## src/rtl/bram_writeback_buffer_if.sv

```systemverilog
// Core-to-buffer write-back handshake plus the BRAM port B write side.
interface bram_writeback_buffer_if #(
   parameter int ADDR_W = 13,
   parameter int DATA_W = 32
);
   logic              WBEN;
   logic [ADDR_W-1:0] WBADDR;
   logic [DATA_W-1:0] WBVALUE;
   logic              WBREADY;
   logic              BRAM_GNT;
   logic [ADDR_W-1:0] addrb;
   logic [DATA_W-1:0] dinb;
   logic              enb;
   logic [3:0]        web;

   modport master (
      output WBEN, WBADDR, WBVALUE, BRAM_GNT,
      input  WBREADY, addrb, dinb, enb, web
   );

   modport slave (
      input  WBEN, WBADDR, WBVALUE, BRAM_GNT,
      output WBREADY, addrb, dinb, enb, web
   );
endinterface

```

## src/rtl/bram_writeback_buffer.sv

```systemverilog
// Buffers core result writes in a FIFO and drains them to BRAM port B; push-to-port latency 2 edges.
// Backpressure: WBREADY drops when the FIFO is full; BRAM_GNT low stalls draining without loss.
module bram_writeback_buffer #(
   parameter int DEPTH  = 8,
   parameter int ADDR_W = 13,
   parameter int DATA_W = 32
) (
   input  logic                   CLK,
   input  logic                   RSTN,
   input  logic                   START_SIGNAL,
   input  logic                   STOP_SIGNAL,
   bram_writeback_buffer_if.slave bus,
   output logic                   DRAIN_DONE,
   output logic                   OVERFLOW,
   output logic                   ADDR_ERR,
   output logic [15:0]            WR_COUNT
);
   localparam int PW = $clog2(DEPTH);
   localparam int CW = PW + 1;

   typedef enum logic [1:0] {IDLE, ACTIVE, DRAIN, DONE} state_t;

   // Only in-range addresses are stored, so the two top bits are always zero.
   typedef struct packed {
      logic [ADDR_W-3:0] addr;
      logic [DATA_W-1:0] data;
   } entry_t;

   entry_t        mem [DEPTH];
   entry_t        head;
   state_t        state;
   logic [PW-1:0] wr_ptr;
   logic [PW-1:0] rd_ptr;
   logic [CW-1:0] count;
   logic          addr_ok;
   logic          push_acc;
   logic          store;
   logic          pop;
   logic          enter_active;

   assign bus.WBREADY  = (state == ACTIVE) && (count != CW'(DEPTH));
   assign addr_ok      = (bus.WBADDR[ADDR_W-1 -: 2] == 2'b00);
   assign push_acc     = bus.WBEN && bus.WBREADY;
   assign store        = push_acc && addr_ok;
   assign pop          = (count != '0) && bus.BRAM_GNT && ((state == ACTIVE) || (state == DRAIN));
   assign enter_active = START_SIGNAL && ((state == IDLE) || (state == DONE));
   assign head         = mem[rd_ptr];

   always_ff @(posedge CLK) begin
      if (store) begin
         mem[wr_ptr] <= '{addr: bus.WBADDR[ADDR_W-3:0], data: bus.WBVALUE};
      end
   end

   always_ff @(posedge CLK or negedge RSTN) begin
      if (!RSTN) begin
         state      <= IDLE;
         wr_ptr     <= '0;
         rd_ptr     <= '0;
         count      <= '0;
         bus.addrb  <= '0;
         bus.dinb   <= '0;
         bus.enb    <= 1'b0;
         bus.web    <= 4'h0;
         DRAIN_DONE <= 1'b0;
         OVERFLOW   <= 1'b0;
         ADDR_ERR   <= 1'b0;
         WR_COUNT   <= '0;
      end else begin
         case (state)
            IDLE:    if (START_SIGNAL) state <= ACTIVE;
            ACTIVE:  if (STOP_SIGNAL) state <= DRAIN;
            DRAIN:   if ((count == '0) && !bus.enb) state <= DONE;
            DONE:    if (START_SIGNAL) state <= ACTIVE;
            default: state <= IDLE;
         endcase

         if (store) wr_ptr <= wr_ptr + PW'(1);
         if (pop)   rd_ptr <= rd_ptr + PW'(1);
         case ({store, pop})
            2'b10:   count <= count + CW'(1);
            2'b01:   count <= count - CW'(1);
            default: count <= count;
         endcase

         // addrb/dinb keep their last values between writes.
         bus.enb <= pop;
         bus.web <= pop ? 4'hF : 4'h0;
         if (pop) begin
            bus.addrb <= {head.addr, 2'b00};
            bus.dinb  <= head.data;
         end

         if (enter_active) begin
            DRAIN_DONE <= 1'b0;
            OVERFLOW   <= 1'b0;
            ADDR_ERR   <= 1'b0;
            WR_COUNT   <= '0;
         end else begin
            if ((state == DRAIN) && (count == '0) && !bus.enb) DRAIN_DONE <= 1'b1;
            if ((state == ACTIVE) && bus.WBEN && !bus.WBREADY) OVERFLOW <= 1'b1;
            if (push_acc && !addr_ok) ADDR_ERR <= 1'b1;
            if (bus.enb && (WR_COUNT != 16'hFFFF)) WR_COUNT <= WR_COUNT + 16'd1;
         end
      end
   end
endmodule

```

## src/flat_wrapper.sv

```systemverilog
// flat-port wrapper written by rule: the top's interface ports become plain ports
module bram_writeback_buffer_flat 
#(
   parameter int DEPTH  = 8,
   parameter int ADDR_W = 13,
   parameter int DATA_W = 32
)
  (CLK, RSTN, START_SIGNAL, STOP_SIGNAL, DRAIN_DONE, OVERFLOW, ADDR_ERR, WR_COUNT, bus_WBEN, bus_WBADDR, bus_WBVALUE, bus_BRAM_GNT, bus_WBREADY, bus_addrb, bus_dinb, bus_enb, bus_web);
  bram_writeback_buffer_if #(.ADDR_W(ADDR_W), .DATA_W(DATA_W)) bus_i ();
  input  logic CLK;
  input  logic RSTN;
  input  logic START_SIGNAL;
  input  logic STOP_SIGNAL;
  output logic DRAIN_DONE;
  output logic OVERFLOW;
  output logic ADDR_ERR;
  output logic [15:0] WR_COUNT;
  input wire logic [$bits(bus_i.WBEN)-1:0] bus_WBEN;
  input wire logic [$bits(bus_i.WBADDR)-1:0] bus_WBADDR;
  input wire logic [$bits(bus_i.WBVALUE)-1:0] bus_WBVALUE;
  input wire logic [$bits(bus_i.BRAM_GNT)-1:0] bus_BRAM_GNT;
  output wire logic [$bits(bus_i.WBREADY)-1:0] bus_WBREADY;
  output wire logic [$bits(bus_i.addrb)-1:0] bus_addrb;
  output wire logic [$bits(bus_i.dinb)-1:0] bus_dinb;
  output wire logic [$bits(bus_i.enb)-1:0] bus_enb;
  output wire logic [$bits(bus_i.web)-1:0] bus_web;
  assign bus_i.WBEN = bus_WBEN;
  assign bus_i.WBADDR = bus_WBADDR;
  assign bus_i.WBVALUE = bus_WBVALUE;
  assign bus_i.BRAM_GNT = bus_BRAM_GNT;
  assign bus_WBREADY = bus_i.WBREADY;
  assign bus_addrb = bus_i.addrb;
  assign bus_dinb = bus_i.dinb;
  assign bus_enb = bus_i.enb;
  assign bus_web = bus_i.web;
  bram_writeback_buffer #(.DEPTH(DEPTH), .ADDR_W(ADDR_W), .DATA_W(DATA_W)) u_core (.CLK(CLK), .RSTN(RSTN), .START_SIGNAL(START_SIGNAL), .STOP_SIGNAL(STOP_SIGNAL), .bus(bus_i), .DRAIN_DONE(DRAIN_DONE), .OVERFLOW(OVERFLOW), .ADDR_ERR(ADDR_ERR), .WR_COUNT(WR_COUNT));
endmodule
```

## config.mk

```make
export PLATFORM = asap7
export DESIGN_NAME = bram_writeback_buffer_flat
export DESIGN_NICKNAME = d
export VERILOG_FILES = /design/src/rtl/bram_writeback_buffer_if.sv /design/src/rtl/bram_writeback_buffer.sv /design/src/flat_wrapper.sv
export SDC_FILE = /design/constraint.sdc
export NUM_CORES = 1
export LEC_CHECK = 0
export ABC_CLOCK_PERIOD_IN_PS = 1120
export BUFFER_PORTS_ARGS = -buffer_cell BUFx2_ASAP7_75t_R
export CAP_MARGIN = 20
export CORE_MARGIN = 0.5
export CORE_UTILIZATION = 53
export CORNER = WC
export DETAILED_ROUTE_END_ITERATION = 8
export PLACE_DENSITY = 0.78
export SETUP_SLACK_MARGIN = 30.0
export SLEW_MARGIN = 20
export SYNTH_ARGS = -nofsm -noshare
export SYNTH_HDL_FRONTEND = slang
export SYNTH_SLANG_ARGS = --single-unit
```

## constraint.sdc

```tcl
# times in ps, capacitances in fF
create_clock -name CLK -period 1120 [get_ports CLK]
set_clock_uncertainty 20 [all_clocks]
set_input_delay 56 -clock CLK [delete_from_list [all_inputs] [get_ports CLK]]
set_output_delay 56 -clock CLK [all_outputs]
set_load 3 [all_outputs]
```

==> summary.txt, run 1 <==
Run status
  – Outcome: complete, no violations

Floorplanning
  – # IOs: ~120
  – Core Area: between 500 and 600 um2
  – Row Count: 85
  – Initial Utilization: a little over half
  – Die area: between 500 and 600 um2
  – Die Height: between 20 and 25 um
  – Die extent in x: between 20 and 25 um

Clock tree
  – Worst-Skew Late Latency: 137 ps
  – Clock Sinks: between 400 and 500
  – Clock tree root driver cell: BUFx8
  – Max clock buf depth: 3
  – CTS Buf Count: 24
  – CTS tree: built
  – Htree depth: 1
  – Clock slew at reported path FFs: 23 ps

Final layout
  – Fin util: between 50 and 60%
  – Number of diodes: 0
  – Commonest non-fill, non-tap cell in the layout: NAND2x1
  – Commonest non-fill, non-tap cells in the layout: 352 x NAND2x1, 344 x DFFHQNx1, 271 x BUFx2
  – # fillers: 2620
  – Area Overhead vs Synth: 9.407%
  – Nets@finish: around 2400
  – Fraction of layout cells with a size suffix above 1: between 30% and 40%

Hold path
  – Hold Path Cell Cnt: 4
  – Hold path startpoint: bus_WBVALUE[16]
  – WHS Endpoint: u_core.mem[2][16]$_DFFE_PP_
  – Worst min path class: primary input to flip-flop

Global routing
  – Vias in the first global route: ~17000
  – Global route overflow: 0
  – First-pass GRT wire length: ~8500 um
  – Largest net degree at the start of global routing: 94
  – Gr usage total: 10.81%

Place
  – Pre-CTS WS: 430.2 ps
  – Buffers on Ports: 118
  – Gp weighted congestion: ~0.55
  – HPWL after DPL: ~3000 um

Setup path
  – Worst R2R Path Depth: 7
  – FF-to-FF Start: u_core.state[0]$_DFFE_PN0P_
  – RR Endpoint: u_core.mem[1][3]$_DFFE_PP_
  – Worst path required time: roughly 1200 ps
  – CP Launch Type: flip-flop
  – Critical path capture point type: flip-flop
  – Crit-path max FO: 58
  – Data arrival, critical path: about 800 ps
  – Register-to-register path setup slack: between 400 and 500 ps
  – Critical path class: flip-flop to flip-flop

Timing
  – PnR worst setup slack: 406.5 ps
  – Fmax: 1402 MHz
  – Slew margin rel.: about 22%
  – Final hold violation count: 0
  – Max-slew violation count: 0
  – Slew at the pin closest to its max-slew limit: between 200 and 300 ps
  – Final worst-path cycle share: roughly 64%
  – Post-route setup TNS: 0 ps
  – Final setup vio count: 0
  – RSZ-0062 raised after global routing: false
  – Final Critical Period: approximately 710 ps

Power
  – Leakage: ~3.5 uW
  – P per Cell Area: between 5000 and 6000 mW/mm2
  – Peak VDD IR: about 0.0023 V

Flow run
  – Max-Cap Viols: 0

Route
  – Iter 0 DRT Violations: about 400
  – Drt total wl: about 5300 um
  – WL M4: around 430 um
  – First drt pass iteration count: 4
  – DRT antenna net count: 0
  – Wire length on M2: between 2000 and 2500 um
  – Routed vias: between 15000 and 20000
  – DR vias/cell: ~7.3
  – Post-route DRC: 0
  – M3 wire len: between 2000 and 3000 um
  – Wirelength per Cell: 2.034 um

Synthesis
  – Area share of the leading cell type in the synthesized netlist: a little over a third
  – Commonest register cell after synthesis: DFFHQNx1
  – Post-synthesis cell type count: 37
  – Synth area leaders: DFFHQNx1 36%, NAND2x1 11%, DFFASRHQNx1 10%
  – Synth warn: 1
  – Seq/Total Area, Yosys: 45.56%
  – Synth Register Bits: 419
  – Mapped Cells: between 2000 and 2500
  – Synth Cell Area: ~280 um2
  – Avg Synthesized Cell Area: ~0.13 um2
  – Post-synth ARST share: between 10% and 20%
  – Post-synth top area cell: DFFHQNx1
[synthesized netlist by cell type (2+ instances only)]
master and instances:
BUFx3 26, NAND2x1 352, AOI21x1 4, XNOR2x2 12, BUFx4f 16, OR4x1 9, AND3x1 54, OA211x2 174
BUFx2 101, OR2x2 4, OR3x1 95, AO21x1 222, DFFASRHQNx1 75, BUFx12f 4, NOR2x1 176, NOR3x1 2
OA21x2 178, AND2x2 16, OR5x1 9, INVx1 250, DFFHQNx1 344, INVx2 2, AND4x1 4, BUFx6f 22
OAI21x1 4, AND5x2 4
[through the flow]
| stage | instances | power, uW | cell area (um2) | hold slack [ps] |
|---|---|---|---|---|
| final | 2581 | 1667 | 309.1 | 3.070 |
| after global routing | 2581 | 1725 | 309.1 | 0.1056 |
| after CTS | 2570 | 1664 | 307.3 | 0.004247 |
| after detailed placement | 2387 | 1377 | 286.1 | 76.87 |
| after global placement | 2387 | 1366 | 286.1 | 77.17 |
| after floorplan | 2245 | 1301 | 285.8 | 7.752 |
[report_power, final]
group | total, uW | leakage, uW | internal (uW) | switching [uW]
registers | 699 | 1.32 | 598 | 100
clock network | 278 | 0.234 | 158 | 120
logic | 690 | 1.90 | 381 | 307
total | 1670 | 3.45 | 1140 | 527
[what timing repair did]
action | 4_1_cts | 5_1_grt
hold endpoints to repair | 415 | 18
hold buffers | 139 | 7
setup buffers | 0 | 0
[kinds of logic after synthesis]
family	after synthesis	synth area share, %
AOI/OAI and AO/OA	585	20.99
xor gates and xnor gates	14	0.7998
adders and majority gates	1	0.07224
buffers and inverters	422	9.515
DFF	419	45.56
other	2	0.03096
and+or+nand+nor	727	23.03
[worst max-delay path: stages, from the launching register on]
cell         delay (ps)
DFFASRHQNx1         125
INVx1                39
AND3x1               83
AND5x2              156
BUFx5               140
NOR2x1               41
AO21x1               39
BUFx2                29
[state kept, by name (all words and copies together), names as in the netlist]
signal,flops
u_core.bus.dinb,32
u_core.mem,344
u_core.ADDR_ERR,1
u_core.state,2
u_core.WR_COUNT,16
u_core.OVERFLOW,1
u_core.count,4
u_core.bus.web,1
u_core.wr_ptr,3
u_core.rd_ptr,3
u_core.DRAIN_DONE,1
u_core.bus.addrb,11
[layout make-up]
cell class | instances | area [um2] | area share, %
multi-input cells | 1327 | 126.8 | 41.03
flip-flops and latches | 419 | 128.7 | 41.65
clock buffers | 39 | 10.59 | 3.424
repair buffers | 291 | 23.01 | 7.443
tie cells | 77 | 3.368 | 1.090
clock inverters | 5 | 0.4374 | 0.1415
well taps | 170 | 4.957 | 1.604
inverters | 253 | 11.20 | 3.622
[worst max path at each step]
stage,from,to,slack [ps]
finish,u_core.state[0]$_DFFE_PN0P_,u_core.mem[1][3]$_DFFE_PP_,406
global route,u_core.state[0]$_DFFE_PN0P_,u_core.mem[1][3]$_DFFE_PP_,389
CTS,u_core.state[0]$_DFFE_PN0P_,u_core.mem[1][3]$_DFFE_PP_,418
detailed placement,u_core.state[1]$_DFFE_PN0P_,u_core.count[2]$_DFFE_PN0P_,430
global placement,u_core.state[1]$_DFFE_PN0P_,u_core.count[2]$_DFFE_PN0P_,434
floorplan,u_core.state[0]$_DFFE_PN0P_,u_core.count[2]$_DFFE_PN0P_,602
[routing by layer]
metal  GRT usage [%]  share of wire, %  up-vias
M7                 0                 0        -
M6                 0                 0        0
M5             1.706               1.9        0
M4             1.507               8.1      109
M3             23.11                51      923
M2             26.06                39    10403
M1                 -                 -     7451
Note: power is estimated with default switching activity, not from simulation.
==> inputs of run 2 (changes only) <==
ABC_CLOCK_PERIOD_IN_PS = 640   (was 1120)
PLACE_DENSITY = 0.81   (was 0.78)
clock period = 640 ps   (was 1120 ps; I/O delays follow)
==> summary.txt, run 2 (same netlist as run 1, synthesis figures left out) <==
Final layout
  – Design Area, Final: 314.7 um2 (+1.8%)
  – Nets@finish: 2515 (+2.9%)
  – # fillers: 2609 (-0.42%)
  – Reg with most FFs: u_core.mem
  – Number of diodes: 0 (unchanged)
  – Fraction of layout cells with a size suffix above 1: 32.30% (+1.9 points)
  – Commonest non-fill, non-tap cells in the layout: 352 x NAND2x1, 344 x DFFHQNx1, 326 x BUFx2
  – Largest register FFs: 344 (unchanged)
  – Non-filler instance count after layout: 2650 (+2.7%)
  – Commonest non-fill, non-tap cell in the layout: NAND2x1
  – Biggest regs: u_core.mem (344), u_core.bus.dinb (32), u_core.WR_COUNT (16)
  – Area Overhead vs Synth: 11.38%

Place
  – HPWL after DPL: 3121 um (+4.3%)
  – Dpl cell area: 287.9 um2 (+0.62%)
  – Gp weighted congestion: 0.5350 (-2.9%)
  – Inst Count DP: 2401 (+0.59%)
  – Buffers on Ports: 118 (unchanged)

Clock tree
  – CTS Buf Count: 24 (unchanged)
  – CTS tree: built
  – Clock tree root driver cell: BUFx8
  – Worst-Skew Late Latency: 137 ps (about the same)
  – Max clock buf depth: 3 (unchanged)
  – Clock slew at reported path FFs: 25 ps (+2 ps)
  – Clock Sinks: 419 (unchanged)
  – Htree depth: 1 (unchanged)

Hold path
  – Hold path startpoint: bus_WBVALUE[12]
  – Worst min path class: primary input to flip-flop

Setup path
  – Worst path required time: 743 ps (-481 ps)
  – Worst R2R Path Depth: 7 (unchanged)
  – CP Capture Point: u_core.mem[4][11]$_DFFE_PP_
  – FF-to-FF Start: u_core.state[0]$_DFFE_PN0P_
  – Crit-path max FO: 22 (-62%)
  – Critical path capture point type: flip-flop
  – CP Launch Type: flip-flop
  – Critical path class: flip-flop to flip-flop
  – RR Endpoint: u_core.mem[4][11]$_DFFE_PP_
  – Data arrival, critical path: 693 ps (-124 ps)
  – Worst setup startpoint: u_core.state[0]$_DFFE_PN0P_
  – Register-to-register path setup slack: 50 ps (-357 ps)

Power
  – P per Cell Area: 9284 mW/mm2 (+72%)
  – Final Power: 2922 uW (+75%)
  – Leakage: 3.541 uW (+2.6%)
  – Peak VDD IR: 0.003696 V (+59%)

Route
  – Post-route DRC: 0 (unchanged)
  – DRT antenna net count: 0 (unchanged)
  – Wirelength per Cell: 2.043 um (+0.40%)
  – DR vias/cell: 7.243 (-1.0%)
  – Iter 0 DRT Violations: 483 (+24%)
  – First drt pass iteration count: 4 (unchanged)
  – Drt total wl: 5413 um (+3.1%)
  – Routed vias: 19194 (+1.6%)

Timing
  – Final hold violation count: 0 (unchanged)
  – Max-slew violation count: 0 (unchanged)
  – Final Critical Period: 590.3 ps (-123.2 ps)
  – Fmax: 1694 MHz (+21%)
  – Final setup vio count: 0 (unchanged)
  – Slew margin rel.: 20.81% (-0.89 points)
  – Slew at the pin closest to its max-slew limit: 253.4 ps (+2.851 ps)
  – RSZ-0062 raised after global routing: false
  – Post-route setup TNS: 0 ps (unchanged)
  – Final worst-path cycle share: 92.24% (+29 points)

Floorplanning
  – Die Height: 24.09 um (unchanged)
  – Row Count: 85 (unchanged)
  – # IOs: 121 (unchanged)
  – Core Area: 527.9 um2 (unchanged)
  – Initial Utilization: 53.52% (unchanged)
  – Die extent in x: 24.09 um (unchanged)
  – Die area: 580.3 um2 (unchanged)

Global routing
  – First-pass GRT wire length: 8664 um (+2.2%)
  – Gr usage total: 11.12% (+0.30 points)
  – Vias in the first global route: 17646 (+0.96%)
  – Global route overflow: 0 (unchanged)
  – Largest net degree at the start of global routing: 113 (+20%)

Run status
  – Outcome: complete, no violations

Flow run
  – Max-Cap Viols: 0 (unchanged)
-- run 2: cell count changes in the layout (fill, tap and decap cells not counted), sizes merged --
cell     change
BUF         +69
CKINVDC      +1
INV          -1
-- run 2: metrics by stage --
step | setup WS [ps] | hold slack [ps] | utilization, %
2_1_floorplan | 122.2 | -16.25 | -
3_3_place_gp | 59.05 | 49.48 | 54.52
3_5_place_dp | 51.64 | 49.51 | 54.52
4_1_cts | 50.76 | 0.4333 | 59.32
5_1_grt | 33.08 | 0.1100 | 59.61
6_report | 49.68 | 2.892 | 59.61
-- run 2: report_power, final --
group          internal (uW)  total (uW)  switching (uW)
registers               1050        1220             174
logic                    685        1230             546
clock network            255         467             212
-- run 2: layout make-up --
cell class / count / area (um2) / share of cell area [%]
clock buffers: 38 / 9.842 / 3.127
clock inverters: 5 / 0.6998 / 0.2224
inverters: 253 / 11.20 / 3.558
multi-input cells: 1327 / 126.8 / 40.30
flip-flops and latches: 419 / 128.7 / 40.91
well taps: 170 / 4.957 / 1.575
tie cells: 77 / 3.368 / 1.070
repair buffers: 361 / 29.07 / 9.238
-- run 2: layer usage --
metal  up-vias  share of wire, %  GRT usage (%)  wire, um
M1        7590                 -              -         -
M2       10480                38          26.65      2046
M3        1012                51          24.05      2753
M4         112               9.4          1.607       509
M5           0               1.9          1.443       104
M6           0                 0              0         0
M7           -                 0              0         0
-- run 2: worst min-delay path by stage --
stage	slack (ps)	end	cells after the start
floorplan	-16	u_core.ADDR_ERR$_DFFE_PN0P_	0
global route	0.1	u_core.mem[2][9]$_DFFE_PP_	5
finish	3	u_core.mem[0][12]$_DFFE_PP_	5
detailed placement	50	u_core.WR_COUNT[4]$_DFFE_PN0P_	1
global placement	49	u_core.WR_COUNT[4]$_DFFE_PN0P_	1
CTS	0.4	u_core.mem[1][34]$_DFFE_PP_	5
-- run 2: repair_timing --
| item | CTS | global route |
|---|---|---|
| setup buffers | 0 | 0 |
| hold endpoints to repair | 399 | 0 |
| hold buffers | 202 | 0 |
-- run 2: critical path, cell delays in order (launching register included) --
cell and delay, ps:
DFFASRHQNx1 125, INVx1 40, AND3x1 84, AND5x2 116
BUFx5 86, NOR2x1 29, AO21x1 36, BUFx2 28
==> inputs of run 3 (changes only) <==
CORE_ASPECT_RATIO = 1.75   (was default)
CORE_MARGIN = 1   (was 0.5)
==> summary.txt, run 3 (same netlist as run 1, synthesis figures left out) <==
Setup path
  – Worst path required time: 738 ps (-5 ps)
  – Worst setup startpoint: u_core.state[0]$_DFFE_PN0P_
  – Critical path class: flip-flop to flip-flop
  – Crit-path max FO: 56 (+150%)
  – Data arrival, critical path: 689 ps (-4 ps)
  – Critical path capture point type: flip-flop
  – FF-to-FF Start: u_core.state[0]$_DFFE_PN0P_
  – CP Launch Type: flip-flop

Clock tree
  – CTS Buf Count: 21 (-13%)
  – Clock slew at reported path FFs: 26 ps (about the same)
  – CTS tree: built
  – Setup bufs post-CTS: 0 (unchanged)
  – Htree depth: 1 (unchanged)
  – Clock Sinks: 419 (unchanged)
  – Max clock buf depth: 3 (unchanged)
  – Worst-Skew Late Latency: 131 ps (-6 ps)
  – Clock tree root driver cell: BUFx8

Timing
  – Post-route setup TNS: 0 ps (unchanged)
  – Slew at the pin closest to its max-slew limit: 233.0 ps (-20.36 ps)
  – Final Critical Period: 591.7 ps (+1.414 ps)
  – Final worst-path cycle share: 92.46% (+0.22 points)
  – RSZ-0062 raised after global routing: false
  – Fmax: 1690 MHz (-0.24%)
  – Slew margin rel.: 27.17% (+6.4 points)
  – Final setup vio count: 0 (unchanged)
  – Final hold violation count: 0 (unchanged)
  – Max-slew violation count: 0 (unchanged)
  – PnR worst setup slack: 48.27 ps (-1.414 ps)

Floorplanning
  – Initial Utilization: 53.74% (+0.22 points)
  – # IOs: 121 (unchanged)
  – Row Count: 112 (+32%)
  – Die area: 633.1 um2 (+9.1%)
  – Core Area: 525.8 um2 (-0.40%)
  – Die Height: 32.54 um (+35%)
  – Die extent in x: 19.45 um (-19%)

Route
  – DRT antenna net count: 0 (unchanged)
  – M3 wire len: 2918 um (+6.0%)
  – First drt pass iteration count: 4 (unchanged)
  – Wirelength per Cell: 1.996 um (-2.3%)
  – Iter 0 DRT Violations: 455 (-5.8%)
  – DR vias/cell: 7.078 (-2.3%)
  – Routed vias: 19011 (-0.95%)
  – Drt total wl: 5361 um (-0.96%)
  – WL M4: 428 um (-16%)
  – Wire length on M2: 1911 um (-6.6%)
  – Post-route DRC: 0 (unchanged)

Global routing
  – First-pass GRT wire length: 8616 um (-0.55%)
  – Gr usage total: 10.05% (-1.1 points)
  – Vias in the first global route: 17767 (+0.69%)
  – Largest net degree at the start of global routing: 91 (-19%)
  – Global route overflow: 0 (unchanged)

Hold path
  – Hold path startpoint: bus_BRAM_GNT
  – Worst min path class: primary input to flip-flop

Final layout
  – Number of diodes: 0 (unchanged)
  – Commonest non-fill, non-tap cells in the layout: 352 x NAND2x1, 344 x DFFHQNx1, 311 x BUFx2
  – Non-filler instance count after layout: 2686 (+1.4%)
  – Fraction of layout cells with a size suffix above 1: 31.84% (-0.45 points)
  – Reg with most FFs: u_core.mem
  – Biggest regs: u_core.mem (344), u_core.bus.dinb (32), u_core.WR_COUNT (16)
  – Nets@finish: 2500 (-0.60%)
  – Commonest non-fill, non-tap cell in the layout: NAND2x1
  – # fillers: 2647 (+1.5%)
  – Largest register FFs: 344 (unchanged)
  – Area Overhead vs Synth: 10.88%

Place
  – Inst Count DP: 2457 (+2.3%)
  – Pre-CTS WS: 66.53 ps (+14.89 ps)
  – HPWL after DPL: 3300 um (+5.7%)
  – Gp weighted congestion: 0.5525 (+3.3%)
  – Buffers on Ports: 118 (unchanged)

Power
  – Leakage: 3.478 uW (-1.8%)
  – P per Cell Area: 9157 mW/mm2 (-1.4%)
  – Peak VDD IR: 0.003567 V (-3.5%)

Flow run
  – Max-Cap Viols: 0 (unchanged)

Run status
  – Outcome: complete, no violations
run 3: changes by cell type in the layout (fill, tap and decap cells not counted), sizes merged:
| cell | change |
|---|---|
| BUF | -20 |
| INV | +2 |
run 3: path summary, 6_finish.rpt:
check / end / slack [ps] / cells after the start
min in group asynchronous: u_core.bus.dinb[20]$_DFFE_PN0P_ / 19 / 6
worst max register to register: u_core.mem[1][10]$_DFFE_PP_ / 48 / 7
worst max-delay path: u_core.mem[1][10]$_DFFE_PP_ / 48 / 7
max in group asynchronous: u_core.bus.addrb[10]$_DFFE_PN0P_ / 510 / 7
worst min-delay path: u_core.count[3]$_DFFE_PN0P_ / 7 / 5
worst min register to register: u_core.mem[3][19]$_DFFE_PP_ / 77 / 2
run 3: per-stage QoR:
step / cell area, um2 / total power, uW / util [%] / hold WS (ps)
finish: 313.3 / 2869 / 59.58 / 7.189
global route: 313.3 / 2963 / 59.58 / 3.688
CTS: 312.6 / 2860 / 59.46 / 3.228
detailed placement: 289.7 / 2416 / 55.10 / 62.50
global placement: 289.7 / 2394 / 55.10 / 58.99
floorplan: 285.8 / 2275 / - / -16.25
run 3: final cells by class:
class / instances / area, um2 / area share (%)
clock buffer: 30 / 8.209 / 2.620
clock inverter: 7 / 0.8019 / 0.2560
inverter: 253 / 11.18 / 3.569
multi-input combinational: 1327 / 126.8 / 40.49
sequential: 419 / 128.7 / 41.09
tap: 224 / 6.532 / 2.085
tie: 77 / 3.368 / 1.075
timing repair buffer: 349 / 27.61 / 8.814
run 3: what timing repair did:
item                                   CTS  global route
setup endpoints to repair                0             1
endpoints found under the hold margin  409             0
hold buffers                           190             0
run 3: metal layers:
layer / GRT usage, % / share of wire [%]
M2: 21.86 / 36
M3: 23.39 / 54
M4: 1.353 / 8.0
M5: 1.591 / 1.9
M6: 0 / 0
M7: 0 / 0
run 3: power by group:
group	total (uW)	internal [uW]	switching, uW
Combinational	1230	681	545
Clock	418	216	202
Sequential	1220	1050	177
run 3: critical path, stage by stage (launching register included):
cell,delay (ps)
DFFASRHQNx1,125
INVx1,40
AND3x1,88
AND5x2,80
BUFx6f,68
NOR2x1,41
AO21x1,40
BUFx2,30
